**config.mk**
```make
export PLATFORM = asap7
export DESIGN_NAME = reg_dump_streamer
export DESIGN_NICKNAME = d
export VERILOG_FILES = /design/src/rtl/reg_dump_streamer.sv
export SDC_FILE = /design/constraint.sdc
export NUM_CORES = 1
export LEC_CHECK = 0
export BUFFER_PORTS_ARGS = -buffer_cell BUFx2_ASAP7_75t_R
export CAP_MARGIN = 20
export CORE_MARGIN = 0.5
export CORE_UTILIZATION = 45
export CORNER = TC
export DETAILED_ROUTE_END_ITERATION = 7
export PLACE_DENSITY = 0.68
export SLEW_MARGIN = 20
export SYNTH_ARGS = -nofsm -noshare
export SYNTH_HDL_FRONTEND = slang
export SYNTH_SLANG_ARGS = --single-unit
```
**constraint.sdc**
```tcl
# times in ps, capacitances in fF
create_clock -name clk -period 316 [get_ports clk]
set_input_delay 15.8 -clock clk [delete_from_list [all_inputs] [get_ports clk]]
set_output_delay 15.8 -clock clk [all_outputs]
set_load 1 [all_outputs]
```
**src/rtl/reg_dump_streamer.sv**
```systemverilog
// reg_dump_streamer
//   Walks the register bank debug port over an inclusive, possibly wrapping
//   index range and serialises every register as a frame on a valid/ready
//   byte stream. Each frame is the index byte followed by the DATA_W/8 data
//   bytes, least-significant byte first. The core's normal read/write ports
//   are untouched; only the bank's debug port is used.
//
// Ports
//   clk          clock
//   rst_async    asynchronous reset, active-high; aborts any dump in flight
//   start        begin a dump (only honoured while idle)
//   first_index  first register of the range, latched on an accepted start
//   last_index   last register of the range (inclusive), latched with start
//   debug_index  register select driven to the bank debug port
//   debug        combinational read data returned by the bank debug port
//   out_valid    out_data holds a byte for the sink
//   out_data     stream byte
//   out_ready    sink accepts the byte when out_valid && out_ready
//   out_last     marks the final byte of the final frame of the dump
//   busy         high whenever a dump is in progress (any non-idle state)
//   done         single-cycle pulse once the final byte has been accepted
module reg_dump_streamer #(
    parameter int NUM_REGS = 16,
    parameter int INDEX_W  = 4,
    parameter int DATA_W   = 32
) (
    input  logic               clk,
    input  logic               rst_async,
    input  logic               start,
    input  logic [INDEX_W-1:0] first_index,
    input  logic [INDEX_W-1:0] last_index,
    output logic [INDEX_W-1:0] debug_index,
    input  logic [DATA_W-1:0]  debug,
    output logic               out_valid,
    output logic [7:0]         out_data,
    input  logic               out_ready,
    output logic               out_last,
    output logic               busy,
    output logic               done
);

    localparam int NBYTES = DATA_W / 8;
    localparam int CNT_W  = $clog2(NBYTES + 1);
    // byte_cnt == 0 while the index byte is presented, 1..NBYTES for data.
    localparam logic [CNT_W-1:0] LAST_BYTE     = CNT_W'(NBYTES);
    localparam logic [CNT_W-1:0] PENULT_BYTE   = CNT_W'(NBYTES - 1);
    localparam logic [INDEX_W-1:0] TOP_INDEX   = INDEX_W'(NUM_REGS - 1);

    typedef enum logic [1:0] {
        IDLE  = 2'd0,
        FETCH = 2'd1,
        SEND  = 2'd2,
        DONE  = 2'd3
    } state_t;

    state_t             state, state_nxt;
    logic [INDEX_W-1:0] cur, cur_nxt;
    logic [INDEX_W-1:0] last_idx, last_idx_nxt;
    logic [DATA_W-1:0]  word, word_nxt;
    logic [CNT_W-1:0]   byte_cnt, byte_cnt_nxt;
    logic               out_valid_nxt;
    logic [7:0]         out_data_nxt;
    logic               out_last_nxt;
    logic               busy_nxt;
    logic               done_nxt;
    logic               fire;

    // Modulo-NUM_REGS increment; NUM_REGS need not be a power of two.
    function automatic logic [INDEX_W-1:0] next_index(input logic [INDEX_W-1:0] idx);
        if (idx == TOP_INDEX) begin
            return '0;
        end
        return idx + 1'b1;
    endfunction

    assign fire        = out_valid && out_ready;
    // cur is itself a register, so the debug port select stays registered.
    assign debug_index = cur;

    always_comb begin
        state_nxt     = state;
        cur_nxt       = cur;
        last_idx_nxt  = last_idx;
        word_nxt      = word;
        byte_cnt_nxt  = byte_cnt;
        out_valid_nxt = out_valid;
        out_data_nxt  = out_data;
        out_last_nxt  = out_last;
        busy_nxt      = busy;
        done_nxt      = 1'b0;

        case (state)
            IDLE: begin
                if (start) begin
                    state_nxt    = FETCH;
                    cur_nxt      = first_index;
                    last_idx_nxt = last_index;
                    busy_nxt     = 1'b1;
                end
            end

            FETCH: begin
                // debug has had a full cycle to settle on the new index;
                // snapshot it so bank writes during SEND cannot tear the frame.
                state_nxt     = SEND;
                word_nxt      = debug;
                byte_cnt_nxt  = '0;
                out_valid_nxt = 1'b1;
                out_data_nxt  = 8'(cur);
                out_last_nxt  = 1'b0;
            end

            SEND: begin
                if (fire) begin
                    if (byte_cnt == LAST_BYTE) begin
                        out_valid_nxt = 1'b0;
                        out_last_nxt  = 1'b0;
                        if (cur == last_idx) begin
                            state_nxt = DONE;
                            done_nxt  = 1'b1;
                        end else begin
                            state_nxt = FETCH;
                            cur_nxt   = next_index(cur);
                        end
                    end else begin
                        // The snapshot shifts down so the next byte is always
                        // in the low lane, giving LSB-first order.
                        out_data_nxt = word[7:0];
                        word_nxt     = word >> 8;
                        byte_cnt_nxt = byte_cnt + 1'b1;
                        out_last_nxt = (byte_cnt == PENULT_BYTE) && (cur == last_idx);
                    end
                end
            end

            DONE: begin
                state_nxt = IDLE;
                busy_nxt  = 1'b0;
            end

            default: begin
                state_nxt     = IDLE;
                out_valid_nxt = 1'b0;
                out_last_nxt  = 1'b0;
                busy_nxt      = 1'b0;
            end
        endcase
    end

    always_ff @(posedge clk or posedge rst_async) begin
        if (rst_async) begin
            state     <= IDLE;
            cur       <= '0;
            byte_cnt  <= '0;
            out_valid <= 1'b0;
            out_data  <= '0;
            out_last  <= 1'b0;
            busy      <= 1'b0;
            done      <= 1'b0;
        end else begin
            state     <= state_nxt;
            cur       <= cur_nxt;
            byte_cnt  <= byte_cnt_nxt;
            out_valid <= out_valid_nxt;
            out_data  <= out_data_nxt;
            out_last  <= out_last_nxt;
            busy      <= busy_nxt;
            done      <= done_nxt;
        end
    end

    // Snapshot and range end are always loaded before use, so no reset.
    always_ff @(posedge clk) begin
        word     <= word_nxt;
        last_idx <= last_idx_nxt;
    end

endmodule
```
==> key figures, run 1 <==
Pwr
  • Pwr Total: roughly 0.0011 W
  • Leakage: 39.12 nW
  • Max IR drop VDD: approximately 5.1 mV
  • Pwr Density: between 20000 and 25000 nW/µm²

Yosys
  • Syn avg cell area: about 0.14 µm²
  • Most common cell in the netlist: DFFHQNx1
  • Top FF cell, synth: DFFHQNx1
  • Synth area leader: DFFHQNx1
  • Cells after synthesis: 273
  • Share of the yosys chip area belonging to registers: 0.4715
  • FFs w/ async S/R, synth: 0.3684
  • Yosys cell types: 33
  • Synth Cell Area: roughly 40 µm²
  • Synth top cells by count: DFFHQNx1, INVx1, NAND2x1
  • Yosys warning count: 1
  • #FFs+latches synth: 57
  • Most area-consuming cells after synthesis: DFFHQNx1, DFFASRHQNx1, OA211x2, AOI21x1, NAND2x1
  • Synth top area share: 0.2682

Detailed routing
  • Post-DR wirelength/cell: roughly 1.4 µm
  • Post-DR vias/cell: 6.083
  • M4 WL: roughly 40 µm
  • # DRC: 0
  • Post-route ant nets: 0
  • Drt total wl: ~700 µm
  • WL M3: 345 µm
  • DR top layer: M5
  • Vias: between 2000 and 3000
  • Drt first pass iters: 4
  • WL M2: roughly 270 µm
  • Initial DRC Count: 43

Final layout
  • Core Util, Final: 0.6066
  • Final nets: roughly 450
  • Design area: between 50 and 60 µm²
  • Fillers: ~440
  • Inserted Diodes: 0
  • Fraction of layout cells with a size suffix above 1: 0.4602
  • Area grow syn2layout: 31.36%

Timing
  • Final Hold Fails: 0
  • Slew Limit Fails: 0
  • Worst-margin pin slew: 179.0 ps
  • Max_slew headroom: 0.4406
  • RSZ-0062 raised after global routing: no
  • Post-route clock period utilization: 0.9509
  • Crit path time final: 300.5 ps
  • Setup tns final: 0 ps
  • Fmax: about 3.3 GHz
  • Final Setup Violations: 0
  • Final Skew: ~5.7 ps

Global route
  • Vias in the first global route: approximately 2900
  • Pin count of the biggest net entering global routing: 56
  • GR Overflow Total: 0
  • First-pass GRT wire length: between 1000 and 1500 µm
  • Total GRT Usage: 0.08548

Worst setup path
  • Worst path arrival time: approximately 340 ps
  • Worst path max stage delay: ~84 ps
  • Worst Setup End Kind: register
  • Critical Path Start Type: register
  • CP cell instances: INVx2, AND4x2, AO21x2, OA211x2, AO21x1
  • CP max FO: 34
  • Max stage delay cell, worst path: DFFASRHQNx1
  • Crit Path Category: reg -> reg
  • Req. time, crit path: ~360 ps

Die
  • Initial core utilization: 0.4618
  • Die X: roughly 10 µm
  • Core footprint: 84.77 µm²
  • FP Rows: 34
  • Die area: approximately 110 µm²
  • Die height: ~10 µm
  • Boundary pin count: 60

Clock tree
  • TritonCTS Sinks: 57
  • Worst-case clock buffer depth: 2
  • Post-CTS sizing: 0
  • CTS tree: built
  • Num CTS Buffers: 9
  • Worst-Skew Late Latency: between 60 and 70 ps
  • Root buf cell: BUFx2
  • H-tree levels: 3
  • Worst-path clk slew: 31 ps

Placed design
  • Dpl cell area: 45.17 µm²
  • DP HPWL: roughly 500 µm
  • Placer congestion estimate: between 0.5 and 0.6
  • Port Buffers: slightly below 60

Worst hold path
  • Min-delay worst type: in -> reg

Run
  • Max_cap viols: 0

Status
  • Status: finished clean
cell usage in the layout (no fill, tap or decap), drive strengths merged, types with 7 or more instances in the layout:
master and count:
DFFASRHQN 21, BUF 139, AO21 16, TIEHI 21, OA211 31, AO32 9
INV 38, AOI21 27, DFFHQN 36, OAI22 7, NAND2 33, AND3 8
flip-flops by register name, summed over array words and instances, names as in the netlist:
name	cells
debug_index	4
out_valid	1
busy	1
state	2
out_last	1
out_data	8
byte_cnt	3
word	32
done	1
last_idx	4
critical path: cells and delay by family, from the launching register on:
family	cells	cell delay, ps
compound gates	3	120
flops	1	84
buf+inv	1	23
simple gates	1	46
power by group:
part           total (W)  switching, W  leakage, nW  internal (W)
sequential      0.000461     0.0000803         11.7      0.000381
combinational   0.000488      0.000252         24.8      0.000236
clock           0.000194     0.0000811         2.64      0.000113
total            0.00114      0.000413         39.1      0.000730
kinds of logic after synthesis:
kind of cell | Yosys count | share of synthesized area
buffers and inverters | 55 | 0.09088
xor gates and xnor gates | 4 | 0.01639
other | 1 | 0.001117
AOI/OAI and AO/OA | 96 | 0.2808
DFF | 57 | 0.4715
and+or+nand+nor | 60 | 0.1393
cell type report:
class | count | area, µm² | area share
timing repair buffer | 125 | 9.287 | 0.1806
tap | 68 | 1.983 | 0.03856
multi-input combinational | 160 | 17.09 | 0.3323
tie | 21 | 0.9185 | 0.01786
clock inverter | 2 | 0.1458 | 0.002835
sequential | 57 | 18.46 | 0.3589
clock buffer | 14 | 1.881 | 0.03657
inverter | 36 | 1.662 | 0.03232
per-layer routing:
layer / up-vias / track usage
M7: - / 0
M6: 0 / 0
M5: 0 / 0.03891
M4: 51 / 0.02324
M3: 141 / 0.1657
M2: 1548 / 0.1910
M1: 1198 / -
path summary, 6_finish.rpt:
path | from | to | slack [ps] | cells past startpoint
max in group asynchronous | rst_async | byte_cnt[2] | 270 | 3
setup / recovery | state[1] | out_data[0] | 16 | 5
hold reg to reg | word[23] | word[23] | 51 | 1
min in group asynchronous | rst_async | out_data[7] | 9 | 3
hold / removal | last_index[1] | last_idx[1] | 4 | 4
setup reg to reg | state[1] | out_data[0] | 16 | 5
per-stage QoR:
stage	setup slack, ps	instances	hold slack (ps)
2_1_floorplan	58.78	293	22.53
3_3_place_gp	28.10	409	40.61
3_5_place_dp	22.95	409	40.97
4_1_cts	17.51	483	2.218
5_1_grt	8.208	483	0.8909
6_report	15.50	483	4.115
what timing repair did:
action	4_1_cts	5_1_grt
hold buffers	58	0
setup buffers	0	0
setup endpoints to repair	0	0
hold endpoints to repair	63	0
(Power assumes the default switching activity.)
==> run 2, diff against run 1 <==
clock period = 322 ps   (was 316 ps; I/O delays follow)
==> run 2 against run 1 <==
  * Total power up 4.1%
  * Non-clock buffer count up 6
  * Flip-flop and latch count unchanged
  * Sequential power down 2%
  * Final cell count up 1.2%
  * Core utilization up 1.5 points
  * First-iteration DRC count up 12%
==> key figures, run 2 (synthesis results as in run 1) <==
Status
  • Status: finished clean

Worst setup path
  • Max stage delay cell, worst path: DFFASRHQNx1
  • Worst R2R Start: byte_cnt[1]
  • Req. time, crit path: approximately 370 ps
  • WP buf/inv: 1
  • CP max FO: 34
  • Worst path top cell family by delay: compound AO/OA/AOI/OAI gates
  • CP cell instances: INVx2, OR3x1, AO21x2, OA211x2, AOI21x1
  • Setup crit start: byte_cnt[1]
  • Worst Setup End Kind: register
  • Critical Path Start Type: register
  • Worst setup endpoint: word[3]
  • Worst path arrival time: about 340 ps
  • Crit path depth: 5
  • Reg-to-reg endpoint: word[3]
  • R2R Setup Slk: 29 ps
  • Reg2reg path depth: 5
  • Worst path max stage delay: 80 ps
  • Crit Path Category: reg -> reg

Placed design
  • Placer congestion estimate: 0.5103
  • Port Buffers: 59
  • Dpl cells: ~400
  • DP HPWL: 470.3 µm

Pwr
  • Leakage: a little over 40 nW
  • Max IR drop VDD: about 6.6 mV
  • Pwr Total: ~0.0012 W
  • Pwr Density: roughly 23000 nW/µm²

Clock tree
  • Worst-path clk slew: 33 ps
  • Num CTS Buffers: 9
  • Root buf cell: BUFx2
  • TritonCTS Sinks: 57
  • Worst-case clock buffer depth: 2
  • H-tree levels: 3
  • Worst-Skew Late Latency: 63 ps
  • Post-CTS Setup Inserts: 0
  • CTS tree: built

Final layout
  • Fraction of layout cells with a size suffix above 1: 0.4679
  • Most frequent cells in the layout: BUFx2, DFFHQNx1, INVx1, NAND2x1, OA211x2
  • Finished Layout Cells: about 490
  • Final nets: 460
  • Inserted Diodes: 0
  • Biggest register: word
  • Area grow syn2layout: 34.56%
  • Fillers: around 450
  • Commonest non-fill, non-tap cell in the layout: BUFx2
  • Biggest regs: word x32, out_data x8
  • Core Util, Final: 0.6214
  • Max FFs per register: 32

Die
  • Initial core utilization: 0.4618
  • FP Rows: 34
  • Core footprint: around 85 µm²
  • Die area: between 100 and 150 µm²
  • Die X: 10.33 µm
  • Boundary pin count: 60
  • Die height: 10.33 µm

Worst hold path
  • Min-delay worst type: in -> reg
  • Hold path cells: 5

Global route
  • First-pass GRT wire length: approximately 1200 µm
  • Vias in the first global route: about 2800
  • Total GRT Usage: 0.08356
  • GR Overflow Total: 0
  • Pin count of the biggest net entering global routing: between 50 and 60

Timing
  • Crit path time final: 293.5 ps
  • Fmax: 3.408 GHz
  • RSZ-0062 raised after global routing: no
  • Slew Limit Fails: 0
  • Final Setup Violations: 0
  • Post-route clock period utilization: 0.9113
  • Final Skew: about 5.5 ps
  • Worst hold slack: 4.554 ps
  • Worst-margin pin slew: about 180 ps
  • Setup tns final: 0 ps
  • Max_slew headroom: 0.4401
  • Final Hold Fails: 0

Detailed routing
  • Drt total wl: 703 µm
  • Vias: 2945
  • Post-DR wirelength/cell: approximately 1.4 µm
  • Drt first pass iters: 3
  • Post-DR vias/cell: roughly 6
  • Post-route ant nets: 0
  • # DRC: 0
  • Initial DRC Count: 48

Run
  • Max_cap viols: 0
-- run 2: worst min-delay path: stages --
cell and delay, ps:
BUFx2 15, BUFx2 20, INVx1 11, OR4x1 17, INVx1 8
-- run 2: repair_timing --
item	CTS	global route
resized for setup	0	0
endpoints found under the hold margin	63	7
hold buffers	58	7
-- run 2: where the power goes --
group          switching, W  internal [W]
logic              0.000250      0.000232
registers         0.0000779      0.000373
clock network     0.0000871      0.000169
-- run 2: how the worst min path moves through the flow --
stage                        start             end
finish                   out_ready            done
detailed placement   last_index[3]     last_idx[3]
floorplan           first_index[2]  debug_index[2]
global placement     last_index[0]     last_idx[0]
CTS                          start        state[0]
global route             debug[28]        word[28]
-- run 2: layout make-up --
cell class                      instances  area (µm²)  share of cell area
Sequential cell                        57       18.46              0.3504
Tap cell                               68       1.983             0.03764
Clock inverter                          1      0.1166            0.002214
Clock buffer                           15       2.683             0.05093
Multi-Input combinational cell        160       17.09              0.3244
Tie cell                               21      0.9185             0.01744
Timing Repair Buffer                  131       9.769              0.1854
Inverter                               36       1.662             0.03155
-- run 2: layer usage --
metal  part of all wire  routed length, µm  global-route usage
M7                    0                  0                   0
M6                    0                  0                   0
M5                0.043                 30             0.03735
M4                0.064                 45             0.02399
M3                 0.50                349              0.1591
M2                 0.40                278              0.1897
-- run 2: metrics by stage --
stage	cell area (µm²)	setup slack (ps)
3_5_place_dp	45.14	36.42
4_1_cts	52.17	29.85
3_3_place_gp	45.14	36.43
5_1_grt	52.68	18.24
2_1_floorplan	40.02	64.78
6_report	52.68	28.55
==> run 3, diff against run 2 <==
CTS_CLUSTER_DIAMETER = 25   (was unset)
REMOVE_ABC_BUFFERS = 1   (was unset)
==> run 3 against run 2 <==
  * Sequential power is essentially flat
  * Global-route usage is essentially flat
  * Sequential share of layout area grew 1.1 points
  * Register-to-register slack lost 6 ps
  * Via count shrank 0.14%
  * Clock-buffer cell count shrank 2
  * Routed wire length shrank 0.28%
  * Die area is the same
  * Final cell count shrank 1.4%
  * Combinational power grew 1%
  * Critical path depth is the same
  * Clock power shrank 36%
==> key figures, run 3 (synthesis results as in run 1) <==
Pwr
  • Max IR drop VDD: between 5 and 6 mV
  • Pwr Density: 21510 nW/µm²
  • Logic pwr share: 0.444
  • Internal: roughly 0.0007 W
  • Clk network pwr share: 0.148
  • Leakage: ~39 nW
  • Switching Fraction: 0.3717
  • Seq pwr share: 0.408
  • Net Sw Power: 0.0004083 W

Placed design
  • Port Buffers: just under 60
  • DP HPWL: around 450 µm
  • Dpl cells: between 400 and 500
  • Placer congestion estimate: around 0.52
  • DP Worst Slack: approximately 26 ps
  • Dpl cell area: around 45 µm²

Timing
  • Final Setup Violations: 0
  • Slew Limit Fails: 0
  • Worst hold slack: 5.311 ps
  • Setup tns final: 0 ps
  • Worst-margin pin slew: around 180 ps
  • Fmax: 3.341 GHz
  • Final Skew: 6.353 ps
  • Post-route clock period utilization: 0.9296
  • Final critical-path setup slack: 22.67 ps
  • Final Hold Fails: 0
  • Max_slew headroom: 0.4339
  • RSZ-0062 raised after global routing: no
  • Crit path time final: around 300 ps

Worst setup path
  • Critical Path Start Type: register
  • Worst Setup End Kind: register
  • Crit Path Category: reg -> reg
  • Setup crit start: state[0]
  • CP max FO: 34
  • Worst R2R Start: state[0]
  • Req. time, crit path: about 370 ps
  • Worst path arrival time: about 350 ps

Global route
  • Pin count of the biggest net entering global routing: 56
  • GR Overflow Total: 0
  • Total GRT Usage: 0.08382
  • Vias in the first global route: between 2000 and 3000
  • First-pass GRT wire length: around 1200 µm

Run
  • Max_cap viols: 0

Die
  • FP Rows: 34
  • Die height: approximately 10 µm
  • Die area: 106.6 µm²
  • Initial core utilization: 0.4618
  • Die X: 10.33 µm
  • Core footprint: roughly 85 µm²
  • Boundary pin count: 60

Final layout
  • Finished Layout Cells: approximately 480
  • Fillers: roughly 440
  • Design area: between 50 and 60 µm²
  • Biggest register: word
  • Biggest regs: word x32, out_data x8
  • Register area: around 18 µm²
  • Commonest non-fill, non-tap cell in the layout: BUFx2
  • Area grow syn2layout: 30.47%
  • Final nets: ~450
  • Inserted Diodes: 0
  • Most frequent cells in the layout: BUFx2, DFFHQNx1, INVx1, NAND2x1, OA211x2
  • Max FFs per register: 32
  • Fraction of layout cells with a size suffix above 1: 0.4589
  • Multi-input logic area: between 15 and 20 µm²

Worst hold path
  • Min-delay worst type: in -> reg
  • Hold path start: out_ready

Clock tree
  • Root buf cell: BUFx2
  • Worst-Skew Late Latency: a little over 60 ps
  • Post-CTS sizing: 0
  • Num CTS Buffers: 9
  • TritonCTS Sinks: 57
  • CTS tree: built
  • H-tree levels: 3
  • Worst-path clk slew: about 30 ps
  • Worst-case clock buffer depth: 2

Detailed routing
  • Post-DR wirelength/cell: roughly 1.5 µm
  • WL M2: ~280 µm
  • Vias: ~3000
  • Post-route ant nets: 0
  • Drt first pass iters: 4
  • Drt total wl: ~700 µm
  • M4 WL: 50 µm
  • # DRC: 0
  • Initial DRC Count: 65
  • WL M3: approximately 350 µm
  • Post-DR vias/cell: ~6

Status
  • Status: finished clean
run 3: cell count changes in the layout (fill, tap and decap cells not counted), sizes merged:
cell / change
BUF: -9
INV: +2
run 3: repair_timing:
action	CTS	global route
setup buffers	0	0
hold endpoints to repair	63	0
hold buffers	58	0
endpoints found under the setup margin	0	0
run 3: per-stage QoR:
step	power, W	utilization
finish	0.001098	0.6025
global route	0.001140	0.6025
CTS	0.001102	0.6025
detailed placement	0.0009347	0.5325
global placement	0.0009278	0.5325
floorplan	0.0008346	-
run 3: final timing paths:
check | endpoint | slack [ps] | cells past startpoint
min in group asynchronous | debug_index[3] | 12 | 3
max in group asynchronous | out_data[6] | 273 | 3
min reg2reg | word[11] | 50 | 1
max reg2reg | word[19] | 23 | 5
min | done | 5 | 5
max | word[19] | 23 | 5
run 3: worst max-delay path, cell delays in order (launching register included):
cell	delay, ps
DFFASRHQNx1	79
INVx1	33
AND2x2	33
AO21x2	60
OA211x2	62
AOI21x1	13
run 3: area by class of cell:
class,count,area share
clock buffers,13,0.02912
clock inverters,3,0.004282
inverters,36,0.03254
multi-input cells,160,0.3346
flip-flops and latches,57,0.3614
well taps,68,0.03882
tie cells,21,0.01798
repair buffers,124,0.1813
run 3: power by group through the flow:
| stage | clock network (W) | registers (W) | logic (W) |
|---|---|---|---|
| floorplan | 0 | 0.000458 | 0.000377 |
| global placement | 0 | 0.000457 | 0.000471 |
| detailed placement | 0 | 0.000459 | 0.000476 |
| CTS | 0.000164 | 0.000449 | 0.000489 |
| global route | 0.000171 | 0.000455 | 0.000514 |
| finish | 0.000163 | 0.000448 | 0.000487 |
run 3: routing by layer:
layer / global-route usage / part of all wire / up-vias
M7: 0 / 0 / -
M6: 0 / 0 / 0
M5: 0.02685 / 0.027 / 0
M4: 0.03073 / 0.071 / 37
M3: 0.1714 / 0.50 / 135
M2: 0.1791 / 0.40 / 1573
M1: - / - / 1196
